File: config.mk
export PLATFORM = ihp-sg13g2
export DESIGN_NAME = pc_gen
export DESIGN_NICKNAME = d
export VERILOG_FILES = /design/src/rtl/pc_pkg.sv /design/src/rtl/pc_next_sel.sv /design/src/rtl/pc_gen.sv
export SDC_FILE = /design/constraint.sdc
export NUM_CORES = 1
export LEC_CHECK = 0
export ABC_AREA = 1
export BUFFER_PORTS_ARGS = -buffer_cell sg13g2_buf_2
export CAP_MARGIN = 20
export CORE_UTILIZATION = 30
export DETAILED_ROUTE_END_ITERATION = 7
export PLACE_DENSITY = 0.61
export REMOVE_ABC_BUFFERS = 1
export SYNTH_ARGS = -nofsm -noshare
export SYNTH_HDL_FRONTEND = slang
export SYNTH_SLANG_ARGS = --single-unit
File: constraint.sdc
create_clock -name clock -period 3.03 [get_ports clock]
set_input_delay 0.606 -clock clock [delete_from_list [all_inputs] [get_ports clock]]
set_output_delay 0.606 -clock clock [all_outputs]
set_load 0.01 [all_outputs]
File: src/rtl/pc_pkg.sv
// rtl/pc_pkg.sv - shared types and constants for the fetch-address generator
package pc_pkg;

    typedef enum logic [1:0] {
        BOOT  = 2'd0,
        RUN   = 2'd1,
        FAULT = 2'd2
    } pc_state_e;

    localparam logic [1:0] CAUSE_NONE = 2'd0;
    localparam logic [1:0] CAUSE_BR   = 2'd1;
    localparam logic [1:0] CAUSE_JMP  = 2'd2;
    localparam logic [1:0] CAUSE_TRAP = 2'd3;

endpackage

File: src/rtl/pc_next_sel.sv
// rtl/pc_next_sel.sv - combinational next-PC priority mux with target alignment check
module pc_next_sel
    import pc_pkg::*;
#(
    parameter int XLEN       = 32,
    parameter int ILEN_BYTES = 4
) (
    input  logic [XLEN-1:0] pc,
    input  logic            stall,
    input  logic            imem_ready,
    input  logic            branch_taken,
    input  logic [XLEN-1:0] branch_pc,
    input  logic [XLEN-1:0] branch_offset,
    input  logic            jump_valid,
    input  logic [XLEN-1:0] jump_target,
    input  logic            trap_valid,
    input  logic [XLEN-1:0] trap_vector,
    output logic [XLEN-1:0] next_pc,
    output logic            take_redirect,
    output logic [1:0]      cause,
    output logic            misaligned
);

    localparam logic [XLEN-1:0] ALIGN_MASK = XLEN'(ILEN_BYTES - 1);

    logic [XLEN-1:0] br_target;

    assign br_target = branch_pc + branch_offset;

    // A misaligned winner is rejected outright; lower-priority sources never get a turn.
    always_comb begin
        next_pc       = pc + XLEN'(ILEN_BYTES);
        take_redirect = 1'b0;
        cause         = CAUSE_NONE;
        misaligned    = 1'b0;
        if (trap_valid) begin
            next_pc       = trap_vector & ~ALIGN_MASK;
            take_redirect = 1'b1;
            cause         = CAUSE_TRAP;
        end else if (branch_taken) begin
            if (|(br_target & ALIGN_MASK)) begin
                next_pc    = pc;
                misaligned = 1'b1;
            end else begin
                next_pc       = br_target;
                take_redirect = 1'b1;
                cause         = CAUSE_BR;
            end
        end else if (jump_valid) begin
            if (|(jump_target & ALIGN_MASK)) begin
                next_pc    = pc;
                misaligned = 1'b1;
            end else begin
                next_pc       = jump_target;
                take_redirect = 1'b1;
                cause         = CAUSE_JMP;
            end
        end else if (stall || !imem_ready) begin
            next_pc = pc;
        end
    end

endmodule

File: src/rtl/pc_gen.sv
// rtl/pc_gen.sv - fetch PC register, boot/run/fault FSM and registered redirect status
module pc_gen
    import pc_pkg::*;
#(
    parameter int              XLEN         = 32,
    parameter logic [XLEN-1:0] RESET_VECTOR = XLEN'(32'h0040_0000),
    parameter int              ILEN_BYTES   = 4
) (
    input  logic            clock,
    input  logic            reset_n,
    input  logic            stall,
    input  logic            imem_ready,
    input  logic            branch_taken,
    input  logic [XLEN-1:0] branch_pc,
    input  logic [XLEN-1:0] branch_offset,
    input  logic            jump_valid,
    input  logic [XLEN-1:0] jump_target,
    input  logic            trap_valid,
    input  logic [XLEN-1:0] trap_vector,
    output logic [XLEN-1:0] pc,
    output logic            pc_valid,
    output logic            flush,
    output logic [1:0]      redirect_cause,
    output logic            misaligned_fault
);

    pc_state_e       state_q;
    logic [XLEN-1:0] pc_q;
    logic            pc_valid_q;
    logic            flush_q;
    logic [1:0]      cause_q;
    logic            fault_q;

    logic [XLEN-1:0] pc_d;
    logic            redirect_d;
    logic [1:0]      cause_d;
    logic            misaligned_d;

    pc_next_sel #(
        .XLEN       (XLEN),
        .ILEN_BYTES (ILEN_BYTES)
    ) u_next_sel (
        .pc            (pc_q),
        .stall         (stall),
        .imem_ready    (imem_ready),
        .branch_taken  (branch_taken),
        .branch_pc     (branch_pc),
        .branch_offset (branch_offset),
        .jump_valid    (jump_valid),
        .jump_target   (jump_target),
        .trap_valid    (trap_valid),
        .trap_vector   (trap_vector),
        .next_pc       (pc_d),
        .take_redirect (redirect_d),
        .cause         (cause_d),
        .misaligned    (misaligned_d)
    );

    always_ff @(posedge clock or negedge reset_n) begin
        if (!reset_n) begin
            state_q    <= BOOT;
            pc_q       <= RESET_VECTOR;
            pc_valid_q <= 1'b0;
            flush_q    <= 1'b0;
            cause_q    <= CAUSE_NONE;
            fault_q    <= 1'b0;
        end else begin
            flush_q <= 1'b0;
            fault_q <= 1'b0;
            case (state_q)
                BOOT: begin
                    state_q    <= RUN;
                    pc_valid_q <= 1'b1;
                end
                RUN: begin
                    if (misaligned_d) begin
                        state_q    <= FAULT;
                        pc_valid_q <= 1'b0;
                        fault_q    <= 1'b1;
                    end else begin
                        pc_q <= pc_d;
                        if (redirect_d) begin
                            flush_q <= 1'b1;
                            cause_q <= cause_d;
                        end
                    end
                end
                FAULT: begin
                    // Only a trap recovers; the selector already puts trap first.
                    if (trap_valid) begin
                        state_q    <= RUN;
                        pc_valid_q <= 1'b1;
                        pc_q       <= pc_d;
                        flush_q    <= 1'b1;
                        cause_q    <= CAUSE_TRAP;
                    end
                end
                default: begin
                    state_q    <= BOOT;
                    pc_valid_q <= 1'b0;
                end
            endcase
        end
    end

    assign pc               = pc_q;
    assign pc_valid         = pc_valid_q;
    assign flush            = flush_q;
    assign redirect_cause   = cause_q;
    assign misaligned_fault = fault_q;

endmodule

==> flow_summary.ini, run 1 <==
[run_status]
outcome = finished, violations left
violations = setup timing

[drt]
wl_per_cell_um = 22.86
vias = 5416
dr.first_iter.drc_count = 204
drt-vias-per-instance = 5.263
drt.antenna.violating_nets = 0
wirelength_um = 23520
dr.pass1.iters = 4
drt_drc_violations_left = 0

[synthesis]
ys_ff_latch = 38
synth.avg_cell_area_um2 = 10.93
synth_area_leaders = dfrbpq_1 (26%), nand2_1 (12%), nand3_1 (8.4%), a21oi_1 (7.5%), inv_1 (7.2%)
yosysSeqAreaShare_pct = 26.42
synthesis.area_um2 = 7047
synth_top_cell_by_area = dfrbpq_1
ys_types = 28
syn-instance-count = 645
yosysWarnings = 1
yosysTopAreaCellShare_pct = 26.42

[timing]
rsz0062_at_grt = true
finClkSkew_ns = 0.003057
final.setup.worst_slack_ns = -0.1664
drv_fanout = 0
max_freq_ghz = 0.3129
final.setup.tns_ns = -0.6801
slew-limit-headroom_pct = 88.90
setup_violations = 7
hold_violations = 0
drv_slew = 0
fin_crit_ns = 3.196
worst_pin_slew_ns = 0.2784
post-route-period-util_pct = 105.5
holdWs_ns = 0.2738

[setup_path]
timing.setup.critical_path_class = in -> reg
critPathArrivalTime_ns = 3.25
crit_top_cell = buf_1
critPathTopFamily = buffers and inverters
critPathBufInv = 28
crit_required_ns = 3.08
crit_path_top_delay_cell = o21ai_1
critPathMaxFanout = 2
end_kind = flop
start_kind = primary input
slowest_delay_ns = 0.11

[global_routing]
first_global_vias = 5695
grt_pass1_wl_um = 36570
grt_usage_pct = 8.938
grt_remaining_overflow = 0
grt_max_degree = 9
grt_antenna_before_repair = 0

[layout]
nNetsFinal = 1164
syn2layout_area_growth_pct = 51.49
layout.cell_area.non_filler_um2 = 10680
fin_cells = 1029
diodes = 0
fin_util_pct = 46.26
drive_above_1_share_pct = 27.31

[pwr]
ir_drop_v = 0.003165
leakage_nw = 823.2
power.density_nw_per_um2 = 248.3
total_power_mw = 2.651

[clocking]
clk_pin_slew_ns = 0.03
clk_latency_ns = 0.17
clockBufferDepth = 2
cts.sinks = 38
htree_levels = 3
clockRootBuffer = buf_8
cts_tree = done
cts_buffers = 9

[floorplan]
rows = 40
die_w_um = 188.3
start_util_pct = 30.53
dieArea_um2 = 35440
taps = 0
core-area_um2 = 23080
io_pins = 172
die_h_um = 188.3

[placement]
portBuffers = 169
dp_hpwl_um = 17580
pre_cts_ws_ns = -0.2823
place_inst = 881
placed_area_um2 = 9034
gp_congestion = 0.5462

[hold_path]
hp-class = reg -> reg

[run]
maxCapViolCount = 0
area by class of cell:
cell class / instances / area [µm²]
inverter: 105 / 598.8
clock inverter: 2 / 10.89
multi-input combinational: 480 / 4476
clock buffer: 9 / 212.3
fill: 1514 / 12400
timing repair buffer: 395 / 3516
sequential: 38 / 1862
per-layer routing:
layer   up-vias  wire (µm)  track usage (%)
Metal4        2       1698            1.704
Metal1     2895          -                -
Metal5        -          0                0
Metal3      179       9802            13.55
Metal2     2340      12020            21.60
repair_timing:
action,CTS,global route
endpoints found under the setup margin,4,28
pin swaps,16,28
gates resized for setup,12,58
setup buffers,168,32
hold buffers,0,0
sequential cells by signal, indices dropped and copies added (netlist names):
register / cells
flush: 1
misaligned_fault: 1
pc: 32
redirect_cause: 2
state_q: 2
worst paths after layout:
kind | startpoint | end | slack, ns | cells past startpoint
worst max-delay path | branch_offset[0] | pc[6]$_DFFE_PN0P_ | -0.17 | 39
worst min-delay path | pc[1]$_DFFE_PN0P_ | pc[1]$_DFFE_PN0P_ | 0.27 | 1
worst max register to register | pc[2]$_DFFE_PN0P_ | pc[31]$_DFFE_PN0P_ | 0.01 | 45
worst min register to register | pc[1]$_DFFE_PN0P_ | pc[1]$_DFFE_PN0P_ | 0.27 | 1
max in group asynchronous | reset_n | pc[21]$_DFFE_PN0P_ | 1.78 | 3
min in group asynchronous | reset_n | pc[17]$_DFFE_PN0P_ | 0.62 | 1
worst reg2reg max path: cells and delay by family, from the launching register on:
kind	cells	stage delay [ns]
AOI/OAI and AO/OA	3	0.29
xor gates and xnor gates	1	0.07
buffers and inverters	12	0.47
DFF	1	0.19
and+or+nand+nor	29	1.88
cells in the mapped netlist:
| library cell | count |
|---|---|
| or2_1 | 12 |
| and2_1 | 2 |
| buf_1 | 18 |
| nand2_1 | 116 |
| buf_2 | 1 |
| buf_4 | 2 |
| buf_8 | 1 |
| a22oi_1 | 17 |
| nand3_1 | 65 |
| nand3b_1 | 6 |
| dfrbpq_1 | 38 |
| xnor2_1 | 5 |
| nor2_1 | 45 |
| nand2_2 | 21 |
| mux2_1 | 2 |
| nor3_1 | 2 |
| nand4_1 | 2 |
| a21o_1 | 1 |
| inv_1 | 93 |
| inv_2 | 12 |
| a21oi_1 | 58 |
| a221oi_1 | 13 |
| nand2b_1 | 19 |
| o21ai_1 | 50 |
| nor2b_1 | 8 |
| xor2_1 | 14 |
| nor2_2 | 20 |
| a21oi_2 | 2 |
report_power, final:
part | total, mW | switching [mW] | internal [mW]
combinational | 1.19 | 0.631 | 0.563
sequential | 1.09 | 0.0937 | 0.994
clock | 0.369 | 0.148 | 0.220
total | 2.65 | 0.873 | 1.78
cell families after synthesis:
kind of cell	after synthesis	share of synthesized area, %
AO/OA/AOI/OAI	141	19.79
XOR/XNOR	19	3.914
buffers and inverters	127	11.15
flip-flops	38	26.42
multiplexers	2	0.5150
AND/OR/NAND/NOR	318	38.21
layout by cell type (no fill, tap or decap), types with 17 or more instances in the layout:
master      n
nor2_2     25
o21ai_1    50
inv_1      94
nor2_1     40
dfrbpq_1   38
nand2b_1   19
nand3_1    65
buf_1     199
nand2_1   104
a21oi_1    56
buf_2     182
a22oi_1    17
nand2_2    33
Note: power is estimated with default switching activity, not from simulation.
==> run 2: changes to the inputs <==
- ABC_CLOCK_PERIOD_IN_PS: default -> 3030
- MAX_ROUTING_LAYER: default -> Metal4
==> flow_summary.ini, run 2 (same netlist as run 1, synthesis figures left out) <==
[drt]
wl_per_cell_um = 22.89
vias = 5425
drt.antenna.violating_nets = 0
dr.pass1.iters = 4
wirelength_um = 23550
dr.first_iter.drc_count = 230
drt_drc_violations_left = 0
drt-vias-per-instance = 5.272

[placement]
placed_area_um2 = 9034
gp_congestion = 0.6815
portBuffers = 169
dp_hpwl_um = 17580
place_inst = 881

[global_routing]
grt_max_degree = 9
grt_remaining_overflow = 0
grt_pass1_wl_um = 36600
grt_usage_pct = 12.40
grt_antenna_before_repair = 0
first_global_vias = 5743

[timing]
fin_crit_ns = 3.197
drv_fanout = 0
hold_violations = 0
holdWs_ns = 0.2738
finClkSkew_ns = 0.003189
final.setup.tns_ns = -0.6872
final.setup.worst_slack_ns = -0.1666
rsz0062_at_grt = true
drv_slew = 0
slew-limit-headroom_pct = 88.64
post-route-period-util_pct = 105.5
worst_pin_slew_ns = 0.2850
max_freq_ghz = 0.3128
setup_violations = 7

[clocking]
clk_latency_ns = 0.17
holdBufCountCts = 0
clk_pin_slew_ns = 0.03
clockRootBuffer = buf_8
htree_levels = 3
cts.sinks = 38
clockBufferDepth = 2
cts_buffers = 9
cts_tree = done

[layout]
syn2layout_area_growth_pct = 51.49
final_common_cell = buf_1
largest_register_ffs = 32
final_cell_mix = buf_1 (199), buf_2 (182), nand2_1 (104)
nNetsFinal = 1164
layout.cell_area.non_filler_um2 = 10680
fin_cells = 1029
diodes = 0
drive_above_1_share_pct = 27.31

[pwr]
p_seq_share_pct = 41.0
switching_share_pct = 32.95
power.density_nw_per_um2 = 248.4
power.internal_mw = 1.777
leakage_nw = 823.2
power_frac_comb_pct = 45.1
ir_drop_v = 0.003184
p_switching_mw = 0.8737
clockPowerShare_pct = 13.9

[floorplan]
rows = 40
die_w_um = 188.3
core-area_um2 = 23080
dieArea_um2 = 35440
die_h_um = 188.3
start_util_pct = 30.53
taps = 0
io_pins = 172

[setup_path]
crit_top_cell = buf_1
timing.setup.critical_path_class = in -> reg
crit_required_ns = 3.08
critPathMaxFanout = 2
end_kind = flop
slowest_delay_ns = 0.11
critPathArrivalTime_ns = 3.25
start_kind = primary input
crit_path_top_delay_cell = o21ai_1

[run]
maxCapViolCount = 0

[run_status]
outcome = finished, violations left
violations = setup timing

[hold_path]
hp-class = reg -> reg
==> run 2: cell counts in the layout (fill, tap and decap cells not counted) <==
Identical to the previous run, type by type.
==> run 2: per-layer routing <==
| metal | wire length, µm | track usage, % |
|---|---|---|
| Metal4 | 1634 | 1.704 |
| Metal3 | 9769 | 13.56 |
| Metal2 | 12140 | 21.57 |
| Metal5 | 0 | - |
==> run 2: final timing paths <==
check                                   from            endpoint  slack (ns)  cells past startpoint
setup / recovery            branch_offset[0]   pc[6]$_DFFE_PN0P_       -0.17                     39
hold / removal             pc[1]$_DFFE_PN0P_   pc[1]$_DFFE_PN0P_        0.27                      1
setup reg to reg           pc[2]$_DFFE_PN0P_  pc[31]$_DFFE_PN0P_       -0.01                     45
hold reg to reg            pc[1]$_DFFE_PN0P_   pc[1]$_DFFE_PN0P_        0.27                      1
max in group asynchronous            reset_n  pc[21]$_DFFE_PN0P_        1.78                      3
min in group asynchronous            reset_n  pc[17]$_DFFE_PN0P_        0.62                      1
==> run 2: area by class of cell <==
cell class	instances	area (µm²)
clock inverter	2	10.89
clock buffer	9	212.3
inverter	105	598.8
fill	1514	12400
multi-input combinational	480	4476
timing repair buffer	395	3516
sequential	38	1862
==> run 2: critical path, delay by kind of cell <==
| kind | cells | cell delay, ns |
|---|---|---|
| and+or+nand+nor | 9 | 0.56 |
| buffers and inverters | 28 | 1.88 |
| AOI/OAI and AO/OA | 2 | 0.17 |
==> run 2: power groups by stage <==
stage          Sequential (mW)  Combinational, mW  Clock (mW)
2_1_floorplan             1.12              0.493           0
3_3_place_gp              1.09              0.990           0
3_5_place_dp              1.09              0.996           0
4_1_cts                   1.09               1.09       0.378
5_1_grt                   1.11               1.34       0.398
6_report                  1.09               1.20       0.368
==> run 2: stage by stage <==
step / setup WS [ns] / total power, mW / utilization [%]
3_3_place_gp: -0.2394 / 2.080 / 39.14
5_1_grt: -0.4271 / 2.843 / 46.26
4_1_cts: -0.0006106 / 2.553 / 45.68
6_report: -0.1666 / 2.651 / 46.26
2_1_floorplan: 0.003832 / 1.616 / -
3_5_place_dp: -0.2823 / 2.089 / 39.14
==> run 2: what timing repair did <==
| item | 4_1_cts | 5_1_grt |
|---|---|---|
| pin swaps | 16 | 28 |
| setup endpoints to repair | 4 | 28 |
| setup buffers | 168 | 32 |
| resized for setup | 12 | 58 |
==> run 3: changes to the inputs <==
- ABC_AREA: 1 -> default
- ABC_CLOCK_PERIOD_IN_PS: 3030 -> 3720
- CORE_UTILIZATION: 30 -> 40
- PLACE_DENSITY: 0.61 -> 0.71
- clock period: 3.03 -> 3.72 ns (I/O delays scaled with it)
==> flow_summary.ini, run 3 <==
[floorplan]
io_pins = 172
dieArea_um2 = 32250
die_h_um = 179.6
taps = 0
start_util_pct = 41.51
die_w_um = 179.6
core-area_um2 = 20140
rows = 37

[timing]
finClkSkew_ns = 0.002282
worst_pin_slew_ns = 0.3628
fin_crit_ns = 2.612
max_freq_ghz = 0.3828
rsz0062_at_grt = false
drv_slew = 0
final.setup.tns_ns = 0
setup_violations = 0
slew-limit-headroom_pct = 85.53
hold_violations = 0
post-route-period-util_pct = 70.23
drv_fanout = 0

[synthesis]
syn-instance-count = 709
yosysSeqAreaShare_pct = 22.27
synth_ff_type = dfrbpq_1
synth_top_cells_by_count = nand2_1 (82), a21oi_1 (80), nor2_1 (77), o21ai_1 (77), xnor2_1 (54)
yosysTopAreaCellShare_pct = 22.27
synth_area_leaders = dfrbpq_1 (22%), xnor2_1 (9.4%), a21oi_1 (8.7%), o21ai_1 (8.4%), nand2_1 (7.1%)
yosysMostFrequentCell = nand2_1
synth_top_cell_by_area = dfrbpq_1
yosysWarnings = 1
synthesis.area_um2 = 8361
ys_ff_latch = 38
synth.avg_cell_area_um2 = 11.79
ys_types = 29

[global_routing]
grt_pass1_wl_um = 32000
first_global_vias = 5128
grt_antenna_before_repair = 0
grt_max_degree = 9
grt_usage_pct = 11.81
grt_remaining_overflow = 0

[hold_path]
hp-class = reg -> reg

[clocking]
cts_tree = done
clockRootBuffer = buf_8
post_cts_resized = 0
cts_buffers = 9
holdBufCountCts = 0
htree_levels = 3
clk_latency_ns = 0.17
clockBufferDepth = 2
clk_pin_slew_ns = 0.03
postCtsSetupBuffers = 0
cts.sinks = 38

[drt]
drt_drc_violations_left = 0
drt-vias-per-instance = 5.738
dr.first_iter.drc_count = 237
drt.antenna.violating_nets = 0
dr.pass1.iters = 5
wirelength_um = 21080
wl_per_cell_um = 23.82
vias = 5078

[setup_path]
critPathArrivalTime_ns = 2.66
r2r_slack_ns = 1.47
critPathMaxFanout = 6
crit_required_ns = 3.77
end_kind = flop
start_kind = primary input
timing.setup.critical_path_class = in -> reg

[layout]
drive_above_1_share_pct = 20.45
final_common_cell = buf_2
final_cell_mix = buf_2 (169), nand2_1 (82), a21oi_1 (80)
fillers = 1300
diodes = 0
syn2layout_area_growth_pct = 19.68
ff_latch_area_um2 = 1862
multi_input_area_um2 = 5895
nNetsFinal = 1020
largest_register_ffs = 32

[pwr]
leakage_nw = 666.8
power.density_nw_per_um2 = 190.3
ir_drop_v = 0.002405
total_power_mw = 1.904

[placement]
dp_hpwl_um = 17960
portBuffers = 169
gp_congestion = 0.6802

[run]
maxCapViolCount = 0

[run_status]
outcome = finished, final reports clean
-- run 3: cells by family after synthesis --
group	count (synthesis)	synth area share [%]
simple gates	308	31.99
compound gates	195	22.76
buf+inv	80	7.227
xor+xnor	77	13.37
flops	38	22.27
mux	11	2.387
-- run 3: cell type report --
cell class / count / area share, %
inverters: 32 / 1.741
repair buffers: 213 / 18.51
multi-input cells: 591 / 58.91
clock buffers: 9 / 2.121
flip-flops and latches: 38 / 18.60
clock inverters: 2 / 0.1088
-- run 3: report_power, final --
part	internal, mW	switching (mW)
combinational	0.344	0.393
clock	0.179	0.109
sequential	0.760	0.118
-- run 3: critical path: stages --
cell	delay [ns]
buf_2	0.07
a22oi_1	0.13
or4_1	0.15
a21oi_1	0.10
or3_1	0.23
a221oi_1	0.36
a22oi_1	0.17
nor4_2	0.27
xnor2_1	0.11
a221oi_1	0.16
a21oi_1	0.06
mux2_1	0.13
-- run 3: worst paths after layout --
kind | start | endpoint | cells after the start
worst max-delay path | branch_offset[1] | pc[22]$_DFFE_PN1P_ | 12
worst min-delay path | pc[1]$_DFFE_PN0P_ | pc[1]$_DFFE_PN0P_ | 1
worst max register to register | pc[2]$_DFFE_PN0P_ | pc[31]$_DFFE_PN0P_ | 10
worst min register to register | pc[1]$_DFFE_PN0P_ | pc[1]$_DFFE_PN0P_ | 1
max in group asynchronous | reset_n | pc[19]$_DFFE_PN0P_ | 4
min in group asynchronous | reset_n | pc[2]$_DFFE_PN0P_ | 1
-- run 3: per-layer routing --
layer   global-route usage, %  wire, µm  share of wire [%]  up-vias
Metal1                      -         -                  -     2805
Metal2                  20.45     11020                 52     2206
Metal3                  14.28      9747                 46       67
Metal4                      0       312                1.5        0
Metal5                      -         0                  0        -
-- run 3: per-stage QoR --
stage               util, %  hold WS, ns  instances  worst slack (ns)  area (µm²)
finish                49.68       0.2741        885             1.108       10010
CTS                   49.68       0.2740        885             1.071       10010
global route          49.68       0.2904        885            0.8585       10010
floorplan                 -       0.2811        661             1.415        7931
global placement      48.58       0.2629        874            0.9323        9783
detailed placement    48.58       0.2653        874            0.8908        9783
